===== src/rtl/cmul_arbiter.sv =====
// Round-robin arbiter sharing one pipelined complex multiplier among NUM_REQ
// requesters. Issued operations are tagged with the requester ID in an
// in-order FIFO so each returning result can be steered back to its owner.
module cmul_arbiter #(
    parameter int unsigned FLOAT_LEN = 32,
    parameter int unsigned NUM_REQ   = 4,
    parameter int unsigned TAG_DEPTH = 16
) (
    input  logic                             clk,
    input  logic                             rst,
    input  logic [NUM_REQ-1:0]               req_valid,
    output logic [NUM_REQ-1:0]               req_ready,
    input  logic [NUM_REQ*2*FLOAT_LEN-1:0]   req_a,
    input  logic [NUM_REQ*2*FLOAT_LEN-1:0]   req_b,
    output logic [2*FLOAT_LEN-1:0]           mul_in1,
    output logic [2*FLOAT_LEN-1:0]           mul_in2,
    output logic                             mul_in_valid,
    input  logic [2*FLOAT_LEN-1:0]           mul_out,
    input  logic                             mul_out_valid,
    output logic [2*FLOAT_LEN-1:0]           rsp_data,
    output logic [NUM_REQ-1:0]               rsp_valid,
    output logic [$clog2(TAG_DEPTH):0]       inflight,
    output logic                             err_spurious
);

    localparam int unsigned CW    = 2 * FLOAT_LEN;
    localparam int unsigned ID_W  = $clog2(NUM_REQ);
    localparam int unsigned PTR_W = $clog2(TAG_DEPTH);
    localparam int unsigned CNT_W = PTR_W + 1;

    logic [ID_W-1:0]    rr_ptr;
    logic [ID_W-1:0]    grant_id;
    logic               found;
    logic               can_grant;
    logic               fire;
    logic               pop;
    logic               spurious;
    logic [CNT_W:0]     credit_used;
    logic [CW-1:0]      sel_a;
    logic [CW-1:0]      sel_b;

    logic [ID_W-1:0]    tag_mem [TAG_DEPTH];
    logic [PTR_W-1:0]   wr_ptr;
    logic [PTR_W-1:0]   rd_ptr;
    logic [ID_W-1:0]    head_id;
    logic [NUM_REQ-1:0] head_onehot;

    // Credit check: the issue sitting in the output register already holds a tag slot.
    always_comb begin
        credit_used = {1'b0, inflight} + (CNT_W + 1)'(mul_in_valid);
        can_grant   = credit_used < (CNT_W + 1)'(TAG_DEPTH);
    end

    // Round-robin search: first pass covers rr_ptr..NUM_REQ-1, second pass wraps to the lowest index.
    always_comb begin
        found    = 1'b0;
        grant_id = '0;
        for (int unsigned i = 0; i < NUM_REQ; i++) begin
            if (!found && req_valid[i] && (ID_W'(i) >= rr_ptr)) begin
                found    = 1'b1;
                grant_id = ID_W'(i);
            end
        end
        for (int unsigned i = 0; i < NUM_REQ; i++) begin
            if (!found && req_valid[i]) begin
                found    = 1'b1;
                grant_id = ID_W'(i);
            end
        end
        fire = can_grant && found;
        for (int unsigned i = 0; i < NUM_REQ; i++) begin
            // rst gates only the visible grant; all state is held in reset regardless of fire
            req_ready[i] = rst && fire && (grant_id == ID_W'(i));
        end
        sel_a = '0;
        sel_b = '0;
        for (int unsigned i = 0; i < NUM_REQ; i++) begin
            if (grant_id == ID_W'(i)) begin
                sel_a = req_a[i*CW +: CW];
                sel_b = req_b[i*CW +: CW];
            end
        end
    end

    // Result classification and head-of-FIFO decode.
    always_comb begin
        pop      = mul_out_valid && (inflight != '0);
        spurious = mul_out_valid && (inflight == '0);
        head_id  = tag_mem[rd_ptr];
        for (int unsigned i = 0; i < NUM_REQ; i++) begin
            head_onehot[i] = (head_id == ID_W'(i));
        end
    end

    // Tag storage; no reset needed because occupancy gates every read.
    always_ff @(posedge clk) begin
        if (fire) begin
            tag_mem[wr_ptr] <= grant_id;
        end
    end

    // Issue registers, RR pointer, FIFO pointers/occupancy, response and error flag.
    always_ff @(posedge clk or negedge rst) begin
        if (!rst) begin
            rr_ptr       <= '0;
            mul_in1      <= '0;
            mul_in2      <= '0;
            mul_in_valid <= 1'b0;
            wr_ptr       <= '0;
            rd_ptr       <= '0;
            inflight     <= '0;
            rsp_data     <= '0;
            rsp_valid    <= '0;
            err_spurious <= 1'b0;
        end else begin
            mul_in_valid <= fire;
            if (fire) begin
                mul_in1 <= sel_a;
                mul_in2 <= sel_b;
                rr_ptr  <= (grant_id == ID_W'(NUM_REQ - 1)) ? '0 : grant_id + ID_W'(1);
                wr_ptr  <= wr_ptr + PTR_W'(1);
            end
            if (pop) begin
                rd_ptr   <= rd_ptr + PTR_W'(1);
                rsp_data <= mul_out;
            end
            case ({fire, pop})
                2'b10:   inflight <= inflight + CNT_W'(1);
                2'b01:   inflight <= inflight - CNT_W'(1);
                default: inflight <= inflight;
            endcase
            rsp_valid <= pop ? head_onehot : '0;
            if (spurious) begin
                err_spurious <= 1'b1;
            end
        end
    end

endmodule


===== config.mk =====
export PLATFORM = ihp-sg13g2
export DESIGN_NAME = cmul_arbiter
export DESIGN_NICKNAME = d
export VERILOG_FILES = /design/src/rtl/cmul_arbiter.sv
export SDC_FILE = /design/constraint.sdc
export NUM_CORES = 1
export LEC_CHECK = 0
export ABC_AREA = 1
export BUFFER_PORTS_ARGS = -buffer_cell sg13g2_buf_2
export CAP_MARGIN = 15
export CORE_UTILIZATION = 42
export DETAILED_ROUTE_END_ITERATION = 6
export PLACE_DENSITY = 0.78
export SYNTH_ARGS = -nofsm -noshare
export SYNTH_HDL_FRONTEND = slang
export SYNTH_SLANG_ARGS = --single-unit

===== constraint.sdc =====
create_clock -name clk -period 1.1 [get_ports clk]
set_input_delay 0.11 -clock clk [delete_from_list [all_inputs] [get_ports clk]]
set_output_delay 0.11 -clock clk [all_outputs]
set_load 0.02 [all_outputs]

==> impl_metrics.env, run 1 <==
export IMPL_status="complete, but fails checks"
export IMPL_violations="negative setup slack"
export IMPL_clockPowerShare_pct=16.0
export IMPL_drv_slew=0
export IMPL_tightest_slew_ns=0.351
export IMPL_pin_count=790
export IMPL_switching_share_pct=32.4
export IMPL_gp_congestion=0.745
export IMPL_fp_dieH_um=271
export IMPL_max_cap_violations=0
export IMPL_start_kind="flip-flop"
export IMPL_crit_cells=15
export IMPL_reg2reg_to="tag_mem[11][1]"
export IMPL_grt_util_all_layers_pct=16.8
export IMPL_relSlewSlack_pct=86.0
export IMPL_routed_via_density=6.32
export IMPL_core_area_um2=55200
export IMPL_dp_cells=2415
export IMPL_power_density_nw_per_um2=1260
export IMPL_ys_seq_area_share_pct=51.3
export IMPL_routed_wl_metal4_um=9570
export IMPL_cts_root_buf="buf_8"
export IMPL_sequentialPowerShare_pct=39.2
export IMPL_wl_per_cell_um=38.9
export IMPL_die_area_um2=73400
export IMPL_hpwlAfterDp_um=78400
export IMPL_overflow=0
export IMPL_crit_chain="inv_4 -> nand2_2 -> nand2_2 -> a21oi_2 -> nand2_2 -> o21ai_1 -> nand2_2 -> buf_2 -> buf_8 -> inv_4 -> buf_16 -> buf_4 -> nor2_2 -> buf_8 -> o21ai_1"
export IMPL_num_rows=62
export IMPL_drv_fanout=0
export IMPL_cts_buffers=40
export IMPL_cpMostUsedCell="nand2_2"
export IMPL_vias=16200
export IMPL_power_leakage_nw=1500
export IMPL_synth_cell_types=31
export IMPL_die_w_um=271
export IMPL_min_period_ns=1.55
export IMPL_wirelength_um=99700
export IMPL_grt_max_degree=9
export IMPL_cp_slowest_cell="dfrbpq_2"
export IMPL_taps=0
export IMPL_p_int_w=0.0321
export IMPL_rsz0062_at_grt="true"
export IMPL_finalHoldViolations=0
export IMPL_syn_area_per_cell_um2=16.6
export IMPL_drc=0
export IMPL_cp_max_fo=8
export IMPL_worst_hold_startpoint="mul_out[32]"
export IMPL_antenna_cells=0
export IMPL_critPathCaptureType="flip-flop"
export IMPL_post_dp_cell_area_um2=33000
export IMPL_ir_drop_mv=18.9
export IMPL_tritoncts="done"
export IMPL_syn_cell_area_um2=23400
export IMPL_grt_pass1_wl_um=136000
export IMPL_dr_wl_metal3_um=43600
export IMPL_hold_end="rsp_data[32]"
export IMPL_r2r_start="rr_ptr[0]"
export IMPL_postRouteAntennaNets=0
export IMPL_antenna_found_initial=0
export IMPL_metal2_length_um=45900
export IMPL_drt_pass1_iter_count=5
export IMPL_arrival_ns=1.71
export IMPL_drive_gt1_share_pct=43.6
export IMPL_required_ns=1.26
export IMPL_clkSinkCount=245
export IMPL_fin_area_um2=37800
export IMPL_initial_core_util_pct=42.3
export IMPL_area_delta_synth_final_pct=61.5
export IMPL_nets=3146
export IMPL_dr_first_iter_drc_count=1276
export IMPL_cpLargestDelayFamily="buffers and inverters"
export IMPL_setup_slack_ns=-0.452
export IMPL_fin_crit_sh_pct=141
export IMPL_whs_path_depth=2
export IMPL_net_switching_power_w=0.0154
export IMPL_finalSetupViolations=244
export IMPL_syn_instance_count=1410
export IMPL_fin_skew_ns=0.0126
export IMPL_ys_ff_latch=245
export IMPL_crit_buf_inv=7
export IMPL_io_buffers=789
export IMPL_clk_latency_ns=0.30
export IMPL_yosysWarnings=1
export IMPL_instances_no_fill=2563
export IMPL_p_comb_share_pct=44.8
export IMPL_tns_ns=-71.14
export IMPL_r2r_worst_path_cells=15
export IMPL_grt_pass1_vias=16200
export IMPL_post_place_ws_ns=-0.563
export IMPL_hp_class="in2reg"
export IMPL_max_freq_mhz=644
export IMPL_critical_path_class="reg2reg"
export IMPL_clk_pin_slew_ns=0.03
export IMPL_critical_path_max_stage_delay_ns=0.19
export IMPL_ctsHtreeMaxLevel=3
export IMPL_clockBufferDepth=3
export IMPL_r2r_setup_slack_ns=-0.45
stage by stage:
| stage | total power [W] | hold WS (ns) | utilization, % |
|---|---|---|---|
| after floorplan | 0.0282 | 0.207 | - |
| after global placement | 0.0359 | 0.270 | 59.8 |
| after detailed placement | 0.0365 | 0.278 | 59.8 |
| after CTS | 0.0467 | 0.000133 | 67.6 |
| after global routing | 0.0496 | -0.0148 | 68.4 |
| final | 0.0476 | 0.0230 | 68.4 |
placed cells by master, fill, tap and decap left out, types with 65 or more instances in the layout:
master and n:
buf_2 848, dfrbpq_1 239, a221oi_1 128, dlygate4sd3_1 65, nand2_1 279, buf_8 99, a21oi_1 114, buf_1 115
inv_1 148, nand3_1 126
worst register-to-register path: stages, from the launching register on:
cell and delay (ns):
dfrbpq_2 0.19, inv_4 0.03, nand2_2 0.04, nand2_2 0.06, a21oi_2 0.10, nand2_2 0.08
o21ai_1 0.13, nand2_2 0.09, buf_2 0.11, buf_8 0.08, inv_4 0.04, buf_16 0.08
buf_4 0.11, nor2_2 0.07, buf_8 0.10, o21ai_1 0.10
timing repair:
item / 4_1_cts / 5_1_grt
hold buffers: 52 / 13
gates resized for setup: 180 / 22
endpoints found under the setup margin: 245 / 246
setup buffers: 38 / 6
pin swaps: 32 / 14
endpoints found under the hold margin: 52 / 13
Yosys cell counts:
library cell / instances / area share (%)
buf_1: 16 / 0.50
xor2_1: 1 / 0.062
o21ai_1: 38 / 1.5
buf_2: 52 / 2.0
nor4_2: 1 / 0.093
dfrbpq_1: 245 / 51
inv_4: 2 / 0.093
buf_4: 8 / 0.50
nor3_2: 4 / 0.28
tiehi: 1 / 0.031
a21oi_2: 1 / 0.062
a221oi_1: 128 / 7.9
nand4_1: 2 / 0.093
buf_16: 1 / 0.19
nor2_2: 3 / 0.14
buf_8: 25 / 2.5
nand2_2: 10 / 0.47
a22oi_1: 27 / 1.3
inv_1: 153 / 3.6
a21o_1: 26 / 1.4
and3_1: 1 / 0.054
nor3_1: 2 / 0.078
xnor2_1: 9 / 0.56
nand2_1: 307 / 9.5
a21oi_1: 115 / 4.5
nor2b_1: 2 / 0.078
nor2_1: 19 / 0.59
nand2b_1: 17 / 0.66
mux2_1: 64 / 5.0
nand3_1: 126 / 4.9
inv_2: 4 / 0.12
layout make-up:
| class | count | area (um^2) |
|---|---|---|
| clock buffer | 42 | 1690 |
| multi-input combinational | 903 | 9290 |
| timing repair buffer | 1182 | 13600 |
| inverter | 159 | 922 |
| tie | 32 | 232 |
| fill | 2444 | 17500 |
| sequential | 245 | 12000 |
flip-flops by register name, summed over array words and instances, names as in the netlist:
signal and cells:
mul_in_valid 1, rsp_valid 4, rr_ptr 2, err_spurious 1, rd_ptr 4, mul_in2 64, inflight 5, mul_in1 64
wr_ptr 4, tag_mem 32, rsp_data 64
how the worst max path moves through the flow:
stage | startpoint | endpoint | slack, ns
after detailed placement | rr_ptr[0] | mul_in1[26] | -0.56
after global routing | rr_ptr[0] | mul_in1[20] | -0.57
final | rr_ptr[0] | tag_mem[11][1] | -0.45
after CTS | rr_ptr[0] | mul_in2[5] | -0.46
after global placement | rr_ptr[0] | mul_in2[5] | -0.45
after floorplan | rr_ptr[0] | mul_in2[11] | -0.11
logic make-up after synthesis:
group	after synthesis	share of synthesized area [%]
compound gates	335	16.6
xor+xnor	10	0.621
buf+inv	261	9.50
flops	245	51.3
mux	64	4.97
other cells	1	0.0310
simple gates	494	16.9
power by group through the flow:
| stage | clock network, W | logic (W) | registers [W] |
|---|---|---|---|
| 2_1_floorplan | 0 | 0.00825 | 0.0199 |
| 6_report | 0.00763 | 0.0213 | 0.0186 |
| 4_1_cts | 0.00757 | 0.0206 | 0.0185 |
| 3_5_place_dp | 0 | 0.0180 | 0.0185 |
| 5_1_grt | 0.00796 | 0.0228 | 0.0189 |
| 3_3_place_gp | 0 | 0.0175 | 0.0184 |
layer usage:
metal   share of wire [%]  track usage [%]  vias up
Metal1                  -                -     7375
Metal2                 46             38.7     7760
Metal3                 44             26.7     1015
Metal4                9.6             3.10       45
Metal5               0.62            0.217        -
No activity file was read; power rests on OpenSTA's default activity.
==> inputs of run 2 (changes only) <==
- CORE_MARGIN: not set -> 17
==> impl_metrics.env, run 2 (synthesized netlist as in run 1, its figures left out) <==
export IMPL_status="complete, but fails checks"
export IMPL_violations="negative setup slack"
export IMPL_wl_per_cell_um=39.3
export IMPL_min_period_ns=1.61
export IMPL_num_rows=61
export IMPL_critical_path_max_stage_delay_ns=0.19
export IMPL_finalHoldViolations=0
export IMPL_cpMostUsedCell="nand2_2"
export IMPL_fin_util_pct=71.0
export IMPL_power_density_nw_per_um2=1270
export IMPL_critical_path_class="reg2reg"
export IMPL_clk_pin_slew_ns=0.03
export IMPL_hold_slack_ns=0.0277
export IMPL_clockBufferDepth=3
export IMPL_clkSinkCount=245
export IMPL_drc=0
export IMPL_grt_max_degree=9
export IMPL_drv_fanout=0
export IMPL_initial_core_util_pct=43.0
export IMPL_hp_class="in2reg"
export IMPL_hpwlAfterDp_um=78000
export IMPL_critPathCaptureType="flip-flop"
export IMPL_postRouteAntennaNets=0
export IMPL_dr_first_iter_drc_count=1503
export IMPL_ir_drop_mv=23.5
export IMPL_wirelength_um=102000
export IMPL_final_cell_mix="863 x buf_2, 265 x nand2_1, 241 x dfrbpq_1"
export IMPL_arrival_ns=1.79
export IMPL_core_area_um2=54300
export IMPL_drive_gt1_share_pct=44.0
export IMPL_nets=3180
export IMPL_start_kind="flip-flop"
export IMPL_ctsHtreeMaxLevel=3
export IMPL_drt_pass1_iter_count=5
export IMPL_cts_root_buf="buf_8"
export IMPL_die_area_um2=72900
export IMPL_instances_no_fill=2597
export IMPL_die_w_um=270
export IMPL_area_delta_synth_final_pct=64.9
export IMPL_layout_commonest_cell="buf_2"
export IMPL_max_freq_mhz=621
export IMPL_dp_cells=2418
export IMPL_grt_util_all_layers_pct=16.9
export IMPL_top_layer_used="Metal5"
export IMPL_required_ns=1.28
export IMPL_overflow=0
export IMPL_taps=0
export IMPL_fin_skew_ns=0.0156
export IMPL_crit_chain="buf_1 -> nor4_2 -> nand2_2 -> buf_2 -> nand2_2 -> inv_4 -> nand2_2 -> buf_1 -> nand4_1 -> nand2_1 -> nand2_2 -> nand2_2 -> nand2_2 -> nand2_1"
export IMPL_setup_slack_ns=-0.511
export IMPL_tritoncts="done"
export IMPL_pin_count=790
export IMPL_total_power_w=0.0488
export IMPL_finalSetupViolations=247
export IMPL_fin_crit_sh_pct=146
export IMPL_r2r_start="inflight[3]"
export IMPL_cp_max_fo=4
export IMPL_reg_top3="mul_in1: 64 flops, mul_in2: 64 flops, rsp_data: 64 flops"
export IMPL_cts_buffers=40
export IMPL_drv_slew=0
export IMPL_metal2_length_um=47500
export IMPL_routed_wl_metal4_um=9560
export IMPL_worst_hold_startpoint="req_b[41]"
export IMPL_grt_pass1_vias=16300
export IMPL_io_buffers=789
export IMPL_clk_latency_ns=0.30
export IMPL_max_cap_violations=0
export IMPL_gp_congestion=0.764
export IMPL_rsz0062_at_grt="true"
export IMPL_cp_slowest_cell="dfrbpq_1"
export IMPL_grt_pass1_wl_um=136000
export IMPL_power_leakage_nw=1430
export IMPL_tns_ns=-83.48
export IMPL_antenna_cells=0
export IMPL_dr_wl_metal3_um=44600
export IMPL_routed_via_density=6.42
export IMPL_vias=16700
export IMPL_tightest_slew_ns=0.350
export IMPL_crit_path_start="inflight[3]"
export IMPL_relSlewSlack_pct=86.1
export IMPL_antenna_found_initial=0
export IMPL_fp_dieH_um=270
-- run 2: changes by cell type in the layout (fill, tap and decap cells not counted), sizes merged --
cell / previous run / this run
buf: 1159 / 1176
dlygate4sd3: 65 / 82
-- run 2: final timing paths --
kind                                to  slack (ns)  depth (start not counted)
max reg2reg                inflight[4]       -0.51                         14
min reg2reg                mul_in1[33]        0.29                          2
max in group asynchronous  rsp_data[4]        0.30                          5
max                        inflight[4]       -0.51                         14
min                        mul_in2[41]        0.03                          3
min in group asynchronous  mul_in1[47]        0.07                          1
-- run 2: worst max-delay path: cells and delay by family (launching register included) --
kind	cells	cell delay, ns
AND/OR/NAND/NOR	10	0.93
flip-flops	1	0.19
buffers and inverters	4	0.37
-- run 2: cell type report --
type | count | area, um^2
clock buffer | 42 | 1690
fill | 2234 | 15800
inverter | 159 | 911
multi-input combinational | 903 | 9370
sequential | 245 | 12000
tie | 32 | 232
timing repair buffer | 1216 | 14400
-- run 2: timing repair --
action / in CTS / in global routing
setup buffers: 56 / 28
gates resized for setup: 176 / 124
hold endpoints to repair: 62 / 20
pin swaps: 55 / 62
endpoints found under the setup margin: 243 / 248
hold buffers: 62 / 20
-- run 2: metal layers --
metal,GRT usage (%),vias to the layer above
Metal5,0.316,-
Metal4,2.15,38
Metal2,39.6,8034
Metal1,-,7428
Metal3,26.8,1165
-- run 2: report_power, final --
group	switching, W	internal [W]
combinational	0.0117	0.0108
sequential	0.00150	0.0172
clock	0.00274	0.00489
-- run 2: metrics by stage --
stage	setup WS (ns)	instance area [um^2]
2_1_floorplan	-0.110	23900
3_3_place_gp	-0.324	32800
3_5_place_dp	-0.630	32800
4_1_cts	-0.396	37200
5_1_grt	-0.580	38600
6_report	-0.511	38600
==> inputs of run 3 (changes only) <==
--- a/config.mk
+++ b/config.mk
@@ -10,2 +10,3 @@
 export CAP_MARGIN = 15
+export CORE_ASPECT_RATIO = 0.9
 export CORE_MARGIN = 17
==> constraint.sdc (replaced) <==
create_clock -name clk -period 1.1 [get_ports clk]
set_input_delay 0.055 -clock clk [delete_from_list [all_inputs] [get_ports clk]]
set_output_delay 0.055 -clock clk [all_outputs]
set_load 0.02 [all_outputs]
==> impl_metrics.env, run 3 (synthesized netlist as in run 1, its figures left out) <==
export IMPL_pin_count=790
export IMPL_critical_path_max_stage_delay_ns=0.20
export IMPL_finalHoldViolations=0
export IMPL_nFillCells=1578
export IMPL_r2r_setup_slack_ns=-0.50
export IMPL_drive_gt1_share_pct=40.6
export IMPL_layout_commonest_cell="buf_2"
export IMPL_tightest_slew_ns=0.351
export IMPL_clkSinkCount=245
export IMPL_reg2reg_to="mul_in1[20]"
export IMPL_wl_per_cell_um=44.7
export IMPL_hpwlAfterDp_um=77000
export IMPL_net_switching_power_w=0.0187
export IMPL_p_comb_share_pct=50.6
export IMPL_drv_slew=0
export IMPL_area_delta_synth_final_pct=88.4
export IMPL_drt_pass1_iter_count=5
export IMPL_dr_wl_metal3_um=50100
export IMPL_cts_root_buf="buf_8"
export IMPL_ctsHtreeMaxLevel=3
export IMPL_multi_input_area_um2=9300
export IMPL_wirelength_um=128000
export IMPL_seq_area_um2=12000
export IMPL_power_leakage_nw=1280
export IMPL_r2r_worst_path_cells=15
export IMPL_fp_dieH_um=258
export IMPL_cp_max_fo=8
export IMPL_grtUsagemetal2_pct=46.8
export IMPL_die_w_um=283
export IMPL_antenna_cells=0
export IMPL_fin_util_pct=81.0
export IMPL_io_buffers=789
export IMPL_final_cell_mix="845 x buf_2, 306 x dlygate4sd3_1, 282 x nand2_1"
export IMPL_drc=0
export IMPL_metal3_usage_pct=28.9
export IMPL_core_area_um2=54400
export IMPL_clockBufferDepth=3
export IMPL_status="complete, but fails checks"
export IMPL_tritoncts="done"
export IMPL_die_area_um2=72900
export IMPL_nets=3440
export IMPL_num_rows=58
export IMPL_switching_share_pct=34.5
export IMPL_cpMostUsedCell="buf_8"
export IMPL_hold_slack_ns=0.0247
export IMPL_relSlewSlack_pct=86.0
export IMPL_power_density_nw_per_um2=1230
export IMPL_r2r_start="rr_ptr[0]"
export IMPL_grt_pass1_vias=18400
export IMPL_cp_slowest_cell="dfrbpq_2"
export IMPL_cts_buffers=40
export IMPL_sequentialPowerShare_pct=35.0
export IMPL_antenna_found_initial=0
export IMPL_drv_fanout=0
export IMPL_arrival_ns=1.76
export IMPL_overflow=0
export IMPL_post_place_ws_ns=-0.686
export IMPL_setup_slack_ns=-0.503
export IMPL_metal4_usage_pct=5.39
export IMPL_crit_cells=15
export IMPL_finalSetupViolations=243
export IMPL_dr_first_iter_drc_count=2616
export IMPL_crit_end="mul_in1[20]"
export IMPL_crit_chain="inv_4 -> nand2_2 -> nand2_2 -> a21oi_2 -> nand2_1 -> inv_4 -> buf_8 -> buf_8 -> buf_8 -> buf_2 -> buf_1 -> nand2_1 -> nand3_1 -> a221oi_1 -> a21oi_1"
export IMPL_fin_crit_sh_pct=146
export IMPL_grt_pass1_wl_um=159000
export IMPL_clk_latency_ns=0.30
export IMPL_crit_path_start="rr_ptr[0]"
export IMPL_gp_congestion=0.709
export IMPL_routed_via_density=7.01
export IMPL_fin_skew_ns=0.0148
export IMPL_instances_no_fill=2857
export IMPL_min_period_ns=1.60
export IMPL_max_freq_mhz=624
export IMPL_busiest_layer="Metal2"
export IMPL_critPathCaptureType="flip-flop"
export IMPL_grt_max_degree=9
export IMPL_violations="negative setup slack"
export IMPL_cpLargestDelayFamily="buffers and inverters"
export IMPL_start_kind="flip-flop"
export IMPL_metal2_length_um=54200
export IMPL_clockPowerShare_pct=14.4
export IMPL_critical_path_class="reg2reg"
export IMPL_dp_cells=2421
export IMPL_postRouteAntennaNets=0
export IMPL_hp_class="in2reg"
export IMPL_ir_drop_mv=34.4
export IMPL_grt_util_all_layers_pct=19.7
export IMPL_initial_core_util_pct=43.0
export IMPL_routed_wl_metal4_um=21600
export IMPL_taps=0
export IMPL_required_ns=1.26
export IMPL_clk_pin_slew_ns=0.03
export IMPL_rsz0062_at_grt="true"
export IMPL_vias=20000
export IMPL_p_int_w=0.0356
export IMPL_reg_top3="mul_in1: 64 flops, mul_in2: 64 flops, rsp_data: 64 flops"
export IMPL_crit_buf_inv=7
export IMPL_max_cap_violations=0
-- run 3: tightest hold or removal path, stage by stage --
cell      delay [ns]
buf_2           0.05
a221oi_1        0.10
a21oi_1         0.05
-- run 3: power by group through the flow --
stage	Sequential [W]	Clock (W)	Combinational, W
after floorplan	0.0199	0	0.00825
after global placement	0.0185	0	0.0176
after detailed placement	0.0186	0	0.0180
after CTS	0.0186	0.00756	0.0219
after global routing	0.0191	0.00805	0.0284
final	0.0190	0.00782	0.0275
-- run 3: what timing repair did --
action                     4_1_cts  5_1_grt
setup endpoints to repair      245      247
hold buffers                   306        0
resized for setup              200      176
pin swaps                       52       99
setup buffers                   44       63
hold endpoints to repair       180        0
-- run 3: layer usage --
metal	vias up	part of all wire [%]
Metal5	-	1.4
Metal4	243	17
Metal3	2365	39
Metal2	9436	42
Metal1	7975	-
-- run 3: how the worst min path moves through the flow --
| stage | start | end | slack, ns | cells past startpoint |
|---|---|---|---|---|
| CTS | req_a[36] | mul_in1[36] | 0.0005 | 3 |
| global route | req_b[19] | mul_in2[19] | 0.003 | 3 |
| global placement | req_b[37] | mul_in2[37] | 0.23 | 3 |
| floorplan | rst | err_spurious | 0.15 | 0 |
| finish | req_a[63] | mul_in1[63] | 0.02 | 3 |
| detailed placement | req_b[57] | mul_in2[57] | 0.23 | 3 |
-- run 3: through the flow --
step / TNS [ns] / cell area [um^2] / power [W]
after floorplan: -12.70 / 23900 / 0.0282
after global placement: -56.24 / 32900 / 0.0361
after detailed placement: -68.93 / 32900 / 0.0366
after CTS: -53.57 / 42000 / 0.0480
after global routing: -91.76 / 44100 / 0.0556
final: -70.82 / 44100 / 0.0543
-- run 3: layout make-up --
type	instances	share of cell area, %
flip-flops and latches	245	27.3
repair buffers	1476	45.2
multi-input cells	903	21.1
tie cells	32	0.527
clock buffers	42	3.83
inverters	159	2.10
